### src/rtl/io_port_pkg.sv
// Shared constants and register-map helpers for the I/O port bank.
package io_port_pkg;

  localparam int unsigned DefNumPorts = 2;
  localparam int unsigned DefPortW    = 8;
  localparam int unsigned DefDebCycles = 4;
  localparam int unsigned DefAddrW    = 4;

  function automatic int unsigned out_base();
    return 0;
  endfunction

  function automatic int unsigned in_base(input int unsigned n);
    return n;
  endfunction

  function automatic int unsigned status_addr(input int unsigned n);
    return 2 * n;
  endfunction

  function automatic int unsigned mask_addr(input int unsigned n);
    return 2 * n + 1;
  endfunction

endpackage

### src/rtl/io_debounce.sv
// Two-flop synchroniser plus stability counter for one input port; emits a
// one-cycle changed pulse on the edge the debounced value updates.
module io_debounce #(
  parameter int unsigned PORT_W     = 8,
  parameter int unsigned DEB_CYCLES = 4
) (
  input  logic              clock,
  input  logic              rst,
  input  logic [PORT_W-1:0] raw,
  output logic [PORT_W-1:0] deb,
  output logic              changed
);

  localparam int unsigned CntW = $clog2(DEB_CYCLES) + 1;

  logic [PORT_W-1:0] sync1_q, sync2_q, deb_q, deb_d;
  logic [CntW-1:0]   cnt_q, cnt_d;

  // sync1 != sync2 means the synced value is about to change; restart the count.
  always_comb begin
    cnt_d   = cnt_q;
    deb_d   = deb_q;
    changed = 1'b0;
    if ((sync1_q != sync2_q) || (sync2_q == deb_q)) begin
      cnt_d = '0;
    end else if (cnt_q == CntW'(DEB_CYCLES - 1)) begin
      cnt_d   = '0;
      deb_d   = sync2_q;
      changed = 1'b1;
    end else begin
      cnt_d = cnt_q + CntW'(1);
    end
  end

  always_ff @(posedge clock or posedge rst) begin
    if (rst) begin
      sync1_q <= '0;
      sync2_q <= '0;
      deb_q   <= '0;
      cnt_q   <= '0;
    end else begin
      sync1_q <= raw;
      sync2_q <= sync1_q;
      deb_q   <= deb_d;
      cnt_q   <= cnt_d;
    end
  end

  assign deb = deb_q;

endmodule

### src/rtl/io_port_bank.sv
// Memory-mapped bank of output registers and debounced inputs with sticky change flags.
// Define IO_PORT_BANK_IRQ_EN to implement the MASK register and the registered irq output.
module io_port_bank
  import io_port_pkg::*;
#(
  parameter int unsigned NUM_PORTS  = DefNumPorts,
  parameter int unsigned PORT_W     = DefPortW,
  parameter int unsigned DEB_CYCLES = DefDebCycles,
  parameter int unsigned ADDR_W     = DefAddrW
) (
  input  logic                        clock,
  input  logic                        rst,
  input  logic [ADDR_W-1:0]           addr,
  input  logic [PORT_W-1:0]           wdata,
  input  logic                        wr_en,
  input  logic                        rd_en,
  output logic [PORT_W-1:0]           rdata,
  output logic                        rvalid,
  input  logic [NUM_PORTS*PORT_W-1:0] sw_in,
  output logic [NUM_PORTS*PORT_W-1:0] led_out,
  output logic                        irq
);

  logic [NUM_PORTS-1:0][PORT_W-1:0] out_q, out_d;
  logic [NUM_PORTS-1:0][PORT_W-1:0] in_val;
  logic [NUM_PORTS-1:0]             changed;
  logic [NUM_PORTS-1:0]             status_q, status_d, status_clr;
  logic [PORT_W-1:0]                rdata_q, rd_mux;
  logic                             rvalid_q;
  logic                             sel_status, sel_mask;

  for (genvar k = 0; k < NUM_PORTS; k++) begin : g_in
    io_debounce #(
      .PORT_W    (PORT_W),
      .DEB_CYCLES(DEB_CYCLES)
    ) u_deb (
      .clock  (clock),
      .rst    (rst),
      .raw    (sw_in[k*PORT_W +: PORT_W]),
      .deb    (in_val[k]),
      .changed(changed[k])
    );
  end

  assign sel_status = (addr == ADDR_W'(status_addr(NUM_PORTS)));
  assign sel_mask   = (addr == ADDR_W'(mask_addr(NUM_PORTS)));

`ifdef IO_PORT_BANK_IRQ_EN
  logic [NUM_PORTS-1:0] mask_q, mask_d;
  logic                 irq_q;

  assign mask_d = (wr_en && sel_mask) ? wdata[NUM_PORTS-1:0] : mask_q;

  always_ff @(posedge clock or posedge rst) begin
    if (rst) begin
      mask_q <= '0;
      irq_q  <= 1'b0;
    end else begin
      mask_q <= mask_d;
      irq_q  <= |(status_q & mask_q);
    end
  end

  assign irq = irq_q;
`else
  assign irq = 1'b0;
`endif

  // Read mux sees pre-write state, so a same-cycle write does not bypass into rdata.
  always_comb begin
    rd_mux = '0;
    for (int k = 0; k < NUM_PORTS; k++) begin
      if (addr == ADDR_W'(out_base() + k)) rd_mux = out_q[k];
      if (addr == ADDR_W'(in_base(NUM_PORTS) + k)) rd_mux = in_val[k];
    end
    if (sel_status) rd_mux = PORT_W'(status_q);
`ifdef IO_PORT_BANK_IRQ_EN
    if (sel_mask) rd_mux = PORT_W'(mask_q);
`endif
  end

  always_comb begin
    out_d = out_q;
    for (int k = 0; k < NUM_PORTS; k++) begin
      if (wr_en && (addr == ADDR_W'(out_base() + k))) out_d[k] = wdata;
    end
  end

  // Set beats write-1-clear on the same bit.
  assign status_clr = (wr_en && sel_status) ? wdata[NUM_PORTS-1:0] : '0;
  assign status_d   = (status_q & ~status_clr) | changed;

  always_ff @(posedge clock or posedge rst) begin
    if (rst) begin
      out_q    <= '0;
      status_q <= '0;
      rdata_q  <= '0;
      rvalid_q <= 1'b0;
    end else begin
      out_q    <= out_d;
      status_q <= status_d;
      rvalid_q <= rd_en;
      if (rd_en) rdata_q <= rd_mux;
    end
  end

  assign led_out = out_q;
  assign rdata   = rdata_q;
  assign rvalid  = rvalid_q;

endmodule

### config.mk
export PLATFORM = ihp-sg13g2
export DESIGN_NAME = io_port_bank
export DESIGN_NICKNAME = d
export VERILOG_FILES = /design/src/rtl/io_port_pkg.sv /design/src/rtl/io_debounce.sv /design/src/rtl/io_port_bank.sv
export SDC_FILE = /design/constraint.sdc
export NUM_CORES = 1
export LEC_CHECK = 0
export ABC_AREA = 0
export BUFFER_PORTS_ARGS = -buffer_cell sg13g2_buf_2
export CAP_MARGIN = 10
export CORE_MARGIN = 20
export CORE_UTILIZATION = 55
export CTS_BUF_LIST = sg13g2_buf_16
export DETAILED_ROUTE_END_ITERATION = 6
export GPL_ROUTABILITY_DRIVEN = 0
export PLACE_DENSITY = 0.87
export SLEW_MARGIN = 20
export SYNTH_ARGS = -nofsm -noshare
export SYNTH_HDL_FRONTEND = slang
export SYNTH_SLANG_ARGS = --single-unit
export TNS_END_PERCENT = 5
### constraint.sdc
create_clock -name clock -period 2.6 [get_ports clock]
set_input_delay 0.39 -clock clock [delete_from_list [all_inputs] [get_ports clock]]
set_output_delay 0.39 -clock clock [all_outputs]
set_load 0.05 [all_outputs]
### Word-level counts from Yosys, hierarchy flattened

Cells that the tools add are included.

* flip-flop bits (word level): 81
* bits in latches: 0
* bits in writable memories: 0
* memory bits (read-only): 0
* input bits: 32
* output and inout port bits: 26
* word-level logic and storage cells: 52
* memories kept: 0

* add/subtract/negate cells: 2
* $mul: 0
* div/mod/pow operators: 0
* order comparisons: 0
* equality and inequality tests: 10
* shift-type cells: 0
* muxes and demuxes: 14
* bitwise operators: 5
* reductions and logical operators: 8

Operators with widths (number)
* $mux W8: 5
* $eq A8 B8 Y1: 2
* $ne A8 B8 Y1: 2
* $mux W3: 4
* $eq A4 B2 Y1 const B: 2
* $add A3 B1 Y3 const B: 2
* $eq A3 B2 Y1 const B: 2
* $eq A4 B1 Y1 const B: 1
* $eq A4 B3 Y1 const B: 1
* $logic_not A4 Y1: 1
* $mux W1: 4
* $reduce_and A2 Y1: 2
* $logic_and A1 B1 Y1: 3
* $and A2 B2 Y2: 1
* $logic_or A1 B1 Y1: 2
* $mux W2: 1
* $not A1 Y1: 2
* $not A2 Y2: 1
* $or A2 B2 Y2: 1

### Longest topological paths before layout

Gate-level depths: netlist of the first run.

* depth in word-level cells: 6
* mapped depth: 7
* gate-level depth less buffers: 5

### By module

A second synthesis of the first run with hierarchy kept.

* cells, all modules: 248
* area, all modules: 6137.6 um2

By module, submodules not included
* io_debounce: instances 2, cells each 68, area an instance 1887.0 um2, seq. area each 1322.7 um2
* io_port_bank: instances 1, cells each 112, area an instance 2363.7 um2, seq. area each 1322.7 um2

### Worst setup path after synthesis of the first run

Ideal clock, no wire load.

* kind: input-to-reg
* start point: in addr[0]
* end point: reg status_q[0]
* setup time: 121 ps
* arrival time: 977 ps
* data required time: 2479 ps
* path slack: 1502 ps
* cell stages on the path: 6
* path buffers: 2
* path through: buf_4 > buf_4 > nor3_1 > nand4_1 > nand2_1 > nand2_1

* word-level cells in the longest chain between the ends: 6

Ends and longest elaborated chain
* start, declared: RTL line io_port_bank.sv:13 `input logic [ADDR_W-1:0] addr,`
* $eq A4 B3 Y1: RTL line io_port_bank.sv:45 `assign sel_status = (addr == ADDR_W'(status_addr(NUM_PORTS)));`
* $logic_and A1 B1 Y1: RTL line io_port_bank.sv:90 `assign status_clr = (wr_en && sel_status) ? wdata[NUM_PORTS-1:0] : '0;`
* $mux W2: RTL line io_port_bank.sv:90
* $not A2 Y2: RTL line io_port_bank.sv:91 `assign status_d = (status_q & ~status_clr) | changed;`
* $and A2 B2 Y2: RTL line io_port_bank.sv:91
* $or A2 B2 Y2: RTL line io_port_bank.sv:91
* named net status_d[0]: RTL line io_port_bank.sv:27 `logic [NUM_PORTS-1:0] status_q, status_d, status_clr;`
* end signal, assigned: RTL line io_port_bank.sv:101 `status_q <= status_d;`
* end, declared: RTL line io_port_bank.sv:27

The timed path passes the listed nets, and every way through them passes these cells.
A chain may end at the register's enable or synchronous reset.

### Final worst setup path of the first run

* start point: in addr[2]
* end point: reg out_q (netlist bit led_out[11])

* word-level cells in the longest chain between the ends: 2

Ends and longest elaborated chain
* $eq A4 B1 Y1: RTL line io_port_bank.sv:85 `if (wr_en && (addr == ADDR_W'(out_base() + k))) out_d[k] = wdata;`
* $logic_and A1 B1 Y1: RTL line io_port_bank.sv:85
* end signal, assigned: RTL line io_port_bank.sv:100 `out_q <= out_d;`
* end, declared: RTL line io_port_bank.sv:24 `logic [NUM_PORTS-1:0][PORT_W-1:0] out_q, out_d;`

Every way passes these cells.

==> results of run 1 <==
-- worst max path at each step --
stage          depth (start not counted)  slack (ps)                              from                                to
3_5_place_dp                           4        1130                           addr[2]           led_out[10]$_DFFE_PP0P_
6_report                               4        1330                           addr[2]           led_out[11]$_DFFE_PP0P_
3_3_place_gp                           4        1190                           addr[2]           led_out[12]$_DFFE_PP0P_
5_1_grt                                6        1190  g_in[0].u_deb.deb[3]$_DFFE_PP0P_  g_in[0].u_deb.deb[6]$_DFFE_PP0P_
4_1_cts                                6        1340  g_in[0].u_deb.deb[4]$_DFFE_PP0P_  g_in[0].u_deb.deb[1]$_DFFE_PP0P_
2_1_floorplan                          1         600                               rst  g_in[0].u_deb.cnt_q[0]$_DFF_PP0_
-- power groups by stage --
stage | Clock [W] | Combinational [W] | Sequential [W]
after floorplan | 0 | 0.000107 | 0.00194
after global placement | 0 | 0.000304 | 0.00184
after detailed placement | 0 | 0.000311 | 0.00184
after CTS | 0.00138 | 0.000317 | 0.00184
after global routing | 0.00144 | 0.000333 | 0.00184
final | 0.00137 | 0.000313 | 0.00184
-- metrics by stage --
| stage | hold slack [ps] | area, µm² | instances | setup WS (ps) | util |
|---|---|---|---|---|---|
| 2_1_floorplan | 200.5 | 6096 | 253 | 597.5 | - |
| 3_3_place_gp | 204.0 | 6652 | 320 | 1188 | 0.6200 |
| 3_5_place_dp | 209.4 | 6652 | 320 | 1135 | 0.6200 |
| 4_1_cts | 207.4 | 7504 | 352 | 1344 | 0.6995 |
| 5_1_grt | 195.5 | 7504 | 352 | 1187 | 0.6995 |
| 6_report | 207.0 | 7504 | 352 | 1326 | 0.6995 |
-- kinds of logic (layout without fill, tap and decap cells) --
family	after synthesis	count (layout)
other	1	1
xor gates and xnor gates	34	34
and+or+nand+nor	61	61
muxes	36	36
DFF	81	81
buffers and inverters	12	111
AOI/OAI and AO/OA	28	28
-- state kept, by name, summed over array words and instances, names as in the netlist --
register            count
g_in.u_deb.cnt_q        6
rdata                   8
status_q                2
g_in.u_deb.deb         16
g_in.u_deb.sync1_q     16
rvalid                  1
led_out                16
g_in.u_deb.sync2_q     16
-- area by class of cell --
cell class | instances | area share
Clock inverter | 15 | 0.01088
Multi-Input combinational cell | 159 | 0.2672
Sequential cell | 81 | 0.5288
Clock buffer | 17 | 0.1028
Inverter | 2 | 0.001451
Timing Repair Buffer | 77 | 0.08801
Tie cell | 1 | 0.0009671
-- worst reg2reg max path: stages, from the launching register on --
cell	delay [ps]
dfrbpq_1	200
xor2_1	120
nor4_1	210
nand2_1	110
nand4_1	90
buf_1	210
mux2_1	200
-- routing by layer --
layer	vias up	wire length (µm)
Metal4	0	450
Metal1	1130	-
Metal3	47	4288
Metal2	999	5478
Metal5	-	0
-- cells in the final DEF (no fill, tap or decap) --
master / synthesis / layout
o21ai_1: 6 / 6
mux2_1: 36 / 36
nand2_1: 16 / 16
inv_1: 2 / 17
a21oi_1: 14 / 14
buf_16: 0 / 17
a221oi_1: 2 / 2
nor4_2: 5 / 5
a22oi_1: 6 / 6
and2_1: 1 / 1
xor2_1: 32 / 32
nor2_1: 17 / 17
dfrbpq_1: 81 / 81
nor2_2: 1 / 1
nand3_1: 3 / 3
xnor2_1: 2 / 2
buf_1: 4 / 21
buf_2: 2 / 56
nor2b_1: 6 / 6
tielo: 1 / 1
and3_1: 2 / 2
nand4_1: 5 / 5
nor3_1: 1 / 1
nor4_1: 4 / 4
==> metrics.yaml, run 1 <==
status: "finished, violations left"
violations: "fanout limit"
path_class: "in2reg"
worstReg2RegEnd: "g_in[0].u_deb.deb[6]$_DFFE_PP0P_"
clock_sinks: 81
synthTopCellsByCount: "dfrbpq_1 (81), mux2_1 (36), xor2_1 (32), nor2_1 (17), nand2_1 (16)"
grt_usage: 0.06939
hp-class: "reg2reg"
multi_input_area_mm2: 0.002005
cts_made_buffers: 17
clockBufferDepth: 2
p_switching_w: 0.0006615
leakage_nw: 260.5
critPathMaxFanout: 8
yosysSeqAreaShare: 0.6509
grt_pass1_vias: 2341
powerDensity_mw_per_mm2: 469.0
p_comb_frac: 0.089
h-tree-depth: 4
tightest_slew_ps: 570.9
holdBufCountCts: 0
cts_setup_buffers: 0
setup_viol: 0
area_delta_synth_final_pct: 23.10
vias_per_cell: 6.182
slew_headroom: 0.7723
wl_per_cell_um: 29.03
clkTransAtPathRegs_ps: 20
antenna_cells: 0
rsz0062_at_grt: "no"
setup_tns_ps: 0
timing.final.crit_share: 0.4902
hold_end: "g_in[0].u_deb.sync2_q[7]$_DFF_PP0_"
n_fill_cell: 460
r2r-start: "g_in[0].u_deb.deb[4]$_DFFE_PP0P_"
hp-start: "g_in[0].u_deb.sync1_q[7]$_DFF_PP0_"
holdPathStages: 0
taps: 0
seq_area_mm2: 0.003968
fmax_ghz: 0.7847
metal2_usage: 0.1745
drv_fanout: 1
max_cap_viol_count: 0
top_usage_layer: "Metal2"
swShare: 0.1879
drive_gt1_frac: 0.2244
nets: 371
regToRegSetupSlack_ps: 1330
max_stage_delay_ps: 510
start_util: 0.5682
synthSimpleGateAreaFrac: 0.09554
drc_errors: 0
clk_latency_ps: 230
die_x_um: 145.3
grt_pass1_wl_mm: 16.00
slew_viol_final: 0
cp_data_arrival_time_ps: 1370
hold_violations: 0
ioPinCount: 58
synth_most_common_cell: "dfrbpq_1"
antenna_found_initial: 0
p_int_w: 0.002858
ys_warn_count: 1
drt-pass1-iter-count: 4
synth_ff_type: "dfrbpq_1"
fin_crit_ps: 1274
ys_ff_latch: 81
synth.largest_area_cell: "dfrbpq_1"
synth_compound_area_frac: 0.04520
drtIter0Drc: 93
total_power_w: 0.003520
worstPathRequired_ps: 2700
wl_mm: 10.22
path_delay_family: "simple AND/OR/NAND/NOR gates"
cts-root-buf: "buf_16"
rows: 27
seqPwrFrac: 0.521
worst-path-buf-inv: 1
metal4_usage: 0.008909
crit_slowest_cell: "nand4_1"
postCtsResizedCells: 0
synth_area_leaders: "dfrbpq_1 (65%), mux2_1 (11%), xor2_1 (7.6%)"
die_h_um: 145.3
pwr-share-clk: 0.390
ant_nets: 0
start_kind: "primary input"
grt_max_degree: 17
synth_area_mm2: 0.006096
dp_hpwl_mm: 7.311
syn_avg_cell_area_um2: 24.10
gr-usage-metal3: 0.1041
yosys-mux-area-fraction: 0.1071
synth_top_area_share: 0.6509
grt_overflow: 0
worst_setup_path_end_kind: "register"
r2r_cells: 6
cts_tree: "done"
synth_cell_type_count: 24
vias: 2176
finClkSkew_ps: 25.10
vdd_drop_max_v: 0.004338
synth_fp_nets: 285
core_area_mm2: 0.01073
cp_cell_sequence: "buf_2, nor2_2, nand4_1, mux2_1"
synth_comb_area_leader: "multiplexers"
synthXorXnorAreaFrac: 0.08096
synth_cells: 253
io_buffers: 56
die-area_mm2: 0.02111
Power figures use the tool's default switching activity.
==> run 2: changes to the inputs <==
clock period = 1.2 ns   (was 2.6 ns; I/O delays follow)
==> metrics.yaml, run 2 (synthesis gave the netlist of run 1 again) <==
grt_overflow: 0
p_switching_w: 0.001377
r2r-start: "g_in[0].u_deb.deb[0]$_DFFE_PP0P_"
drc_errors: 0
die_h_um: 145.3
fin_crit_ps: 1124
powerDensity_mw_per_mm2: 997.6
final_common_cell: "dfrbpq_1"
cts_setup_buffers: 0
vias_per_cell: 6.033
cp_data_arrival_time_ps: 1210
worst_setup_path_end_kind: "register"
finClkSkew_ps: 7.031
max_stage_delay_ps: 210
final_cell_mix: "dfrbpq_1 (81), buf_2 (62), mux2_1 (36), xor2_1 (32), buf_1 (22)"
timing.final.crit_share: 0.9365
cts-root-buf: "buf_16"
seq_area_mm2: 0.003968
io_buffers: 56
cp_cell_sequence: "xor2_1, nor4_1, nand2_1, nand4_1, buf_2, mux2_1"
clk_latency_ps: 210
grt_pass1_vias: 2361
die-area_mm2: 0.02111
hp-start: "sw_in[12]"
holdBufCountCts: 0
n_fill_cell: 442
vias: 2172
slew_headroom: 0.8540
hp-class: "in2reg"
rsz0062_at_grt: "no"
cts_tree: "done"
taps: 0
setup_tns_ps: 0
antenna_found_initial: 0
violations: "fanout limit"
postCtsResizedCells: 0
ant_nets: 0
drt-pass1-iter-count: 4
wl_mm: 9.617
drv_fanout: 1
h-tree-depth: 4
drive_gt1_frac: 0.2444
path_class: "reg2reg"
leakage_nw: 259.7
ioPinCount: 58
rows: 27
clock_sinks: 81
clkTransAtPathRegs_ps: 20
vdd_drop_max_v: 0.01112
cts_made_buffers: 17
dp_hpwl_mm: 7.255
die_x_um: 145.3
grt_usage: 0.06563
multi_input_area_mm2: 0.002016
nets: 379
max_cap_viol_count: 0
core_area_mm2: 0.01073
drtIter0Drc: 114
hold_violations: 0
swShare: 0.1817
antenna_cells: 0
total_power_w: 0.007575
status: "finished, violations left"
worstPathRequired_ps: 1290
wl_per_cell_um: 26.71
setup_viol: 0
cp-startpoint: "g_in[0].u_deb.deb[0]$_DFFE_PP0P_"
start_util: 0.5682
pwr-share-clk: 0.387
area_delta_synth_final_pct: 24.55
seqPwrFrac: 0.523
grt_pass1_wl_mm: 15.29
p_int_w: 0.006198
tightest_slew_ps: 366.2
p_comb_frac: 0.090
slew_viol_final: 0
clockBufferDepth: 2
crit_slowest_cell: "dfrbpq_1"
grt_max_degree: 17
timing.hold.ws_ps: 56.03
start_kind: "register"
fmax_ghz: 0.8898
critPathMaxFanout: 7
[run 2: worst max-delay path: cells and delay by family, from the launching register on]
family                    cells  cell delay, ps
xor gates and xnor gates      1             120
buffers and inverters         1             140
DFF                           1             210
muxes                         1             190
and+or+nand+nor               3             350
[run 2: final cells by class]
class / instances / area share
sequential: 81 / 0.5226
multi-input combinational: 159 / 0.2655
clock buffer: 17 / 0.1016
timing repair buffer: 85 / 0.09701
clock inverter: 15 / 0.01075
inverter: 2 / 0.001673
tie: 1 / 0.0009558
[run 2: per-stage QoR]
| stage | setup slack (ps) | util | area [µm²] | instances |
|---|---|---|---|---|
| after floorplan | 106.9 | - | 6098 | 253 |
| after global placement | 112.7 | 0.6264 | 6721 | 327 |
| after detailed placement | 49.66 | 0.6271 | 6728 | 328 |
| after CTS | 53.61 | 0.7066 | 7581 | 360 |
| after global routing | 2.325 | 0.7078 | 7593 | 360 |
| final | 76.19 | 0.7078 | 7593 | 360 |
[run 2: metal layers]
metal | part of all wire | vias to the layer above | global-route usage | routed length (µm)
Metal3 | 0.45 | 46 | 0.1062 | 4281
Metal1 | - | 1142 | - | -
Metal4 | 0.018 | 6 | 0 | 172
Metal5 | 0.0034 | - | 0 | 33
Metal2 | 0.53 | 978 | 0.1632 | 5130
[run 2: worst paths after layout]
kind / cells past startpoint / to / slack [ps]
setup / recovery: 6 / g_in[0].u_deb.deb[7]$_DFFE_PP0P_ / 80
hold / removal: 1 / g_in[1].u_deb.sync1_q[4]$_DFF_PP0_ / 60
setup reg to reg: 6 / g_in[0].u_deb.deb[7]$_DFFE_PP0P_ / 80
hold reg to reg: 0 / g_in[0].u_deb.sync2_q[3]$_DFF_PP0_ / 210
max in group asynchronous: 5 / g_in[0].u_deb.deb[1]$_DFFE_PP0P_ / 470
min in group asynchronous: 2 / g_in[1].u_deb.sync1_q[1]$_DFF_PP0_ / 220
[run 2: power groups by stage]
| stage | Combinational, W | Clock (W) | Sequential, W |
|---|---|---|---|
| 2_1_floorplan | 0.000231 | 0 | 0.00420 |
| 4_1_cts | 0.000687 | 0.00297 | 0.00397 |
| 3_3_place_gp | 0.000670 | 0 | 0.00398 |
| 6_report | 0.000681 | 0.00293 | 0.00396 |
| 5_1_grt | 0.000719 | 0.00307 | 0.00399 |
| 3_5_place_dp | 0.000682 | 0 | 0.00399 |
==> run 3: changes to the inputs <==
GPL_TIMING_DRIVEN = 0   (was unset)
RECOVER_POWER = 50   (was unset)
==> metrics.yaml, run 3 (synthesis gave the netlist of run 1 again) <==
tightest_slew_ps: 358.5
h-tree-depth: 4
start_kind: "register"
ant_nets: 0
fmax_ghz: 0.8507
core_area_mm2: 0.01073
total_power_w: 0.007585
path_delay_family: "simple AND/OR/NAND/NOR gates"
timing.hold.ws_ps: 54.64
io_buffers: 55
leakage_nw: 254.4
hp-start: "sw_in[10]"
nets: 380
vias_per_cell: 6.155
slew_viol_final: 0
final_common_cell: "dfrbpq_1"
crit_top_cell: "buf_4"
area_delta_synth_final_pct: 25.12
worstPathRequired_ps: 1290
multi_input_area_mm2: 0.002041
die_x_um: 145.3
holdBufCountCts: 0
max_stage_delay_ps: 210
cts_made_buffers: 17
clk_latency_ps: 210
final_cell_count_no_fill: 361
seq_area_mm2: 0.003968
crit_slowest_cell: "dfrbpq_1"
rows: 27
placed_cells: 329
wl_mm: 10.16
regToRegSetupSlack_ps: 20
antenna_cells: 0
setup_viol: 0
wl_metal2_mm: 5.338
clock_sinks: 81
vias: 2222
final_cell_mix: "dfrbpq_1 (81), buf_1 (41), buf_2 (39), mux2_1 (36), xor2_1 (32)"
drt-pass1-iter-count: 4
grt_pass1_wl_mm: 15.71
worst_setup_path_end_kind: "register"
r2r-start: "g_in[1].u_deb.sync2_q[7]$_DFF_PP0_"
max_cap_viol_count: 0
antenna_found_initial: 0
wl_per_cell_um: 28.15
path_class: "reg2reg"
routed-wl-metal3_mm: 4.565
cts-root-buf: "buf_16"
die-area_mm2: 0.02111
grt_max_degree: 17
finClkSkew_ps: 4.815
n_fill_cell: 453
powerDensity_mw_per_mm2: 994.4
cp_cell_sequence: "xor2_1, nor4_2, nand2_1, nand4_1, buf_4, buf_4, mux2_1"
critPathMaxFanout: 8
cp_data_arrival_time_ps: 1270
hold_violations: 0
drive_gt1_frac: 0.1994
clockBufferDepth: 2
violations: "fanout limit"
grt_overflow: 0
setup_tns_ps: 0
dp_hpwl_mm: 7.364
timing.final.crit_share: 0.9796
taps: 0
worst-path-buf-inv: 2
grt_pass1_vias: 2328
slew_headroom: 0.8570
ioPinCount: 58
status: "finished, violations left"
fin_crit_ps: 1176
drtIter0Drc: 95
start_util: 0.5682
die_h_um: 145.3
cp-startpoint: "g_in[1].u_deb.sync2_q[7]$_DFF_PP0_"
drc_errors: 0
grt_usage: 0.06812
clkTransAtPathRegs_ps: 20
metal4_length_um: 259
vdd_drop_max_v: 0.01072
drv_fanout: 1
hp-class: "in2reg"
cts_tree: "done"
==> run 3: cell types whose count changed in the layout (fill, tap and decap cells not counted), sizes merged <==
cell  previous run  this run
buf            102       103
==> run 3: layer usage <==
| layer | GRT usage | part of all wire | vias to the layer above |
|---|---|---|---|
| Metal1 | - | - | 1158 |
| Metal2 | 0.1712 | 0.53 | 1009 |
| Metal3 | 0.1088 | 0.45 | 55 |
| Metal4 | 0 | 0.025 | 0 |
| Metal5 | 0 | 0 | - |
==> run 3: worst paths after layout <==
kind                                                           end  depth (start not counted)
worst max-delay path              g_in[1].u_deb.deb[3]$_DFFE_PP0P_                          7
worst min-delay path            g_in[1].u_deb.sync1_q[2]$_DFF_PP0_                          1
worst max register to register    g_in[1].u_deb.deb[3]$_DFFE_PP0P_                          7
worst min register to register  g_in[0].u_deb.sync2_q[6]$_DFF_PP0_                          0
max in group asynchronous       g_in[1].u_deb.sync1_q[5]$_DFF_PP0_                          7
min in group asynchronous       g_in[1].u_deb.sync1_q[1]$_DFF_PP0_                          3
==> run 3: area by class of cell <==
class / instances / area share
tie: 1 / 0.0009515
buffer: 10 / 0.01380
clock inverter: 15 / 0.01070
clock buffer: 17 / 0.1011
sequential: 81 / 0.5202
timing repair buffer: 76 / 0.08421
multi-input combinational: 159 / 0.2676
inverter: 2 / 0.001427
==> run 3: what timing repair did <==
item,CTS,global route
resized for setup,4,6
setup buffers,0,0
endpoints found under the setup margin,15,23
pin swaps,0,3
==> run 3: where the power goes <==
group          internal [W]  switching, W  total (W)
sequential          0.00387     0.0000992    0.00397
combinational      0.000234      0.000434   0.000669
clock               0.00208      0.000872    0.00295
total               0.00618       0.00141    0.00759
==> run 3: metrics by stage <==
step           area [µm²]  setup slack, ps  utilization
6_report             7628            24.46       0.7110
2_1_floorplan        6098            106.9            -
3_5_place_dp         6750           -194.6       0.6291
4_1_cts              7628            12.53       0.7110
3_3_place_gp         6597           -185.1       0.6149
5_1_grt              7628           -24.91       0.7110
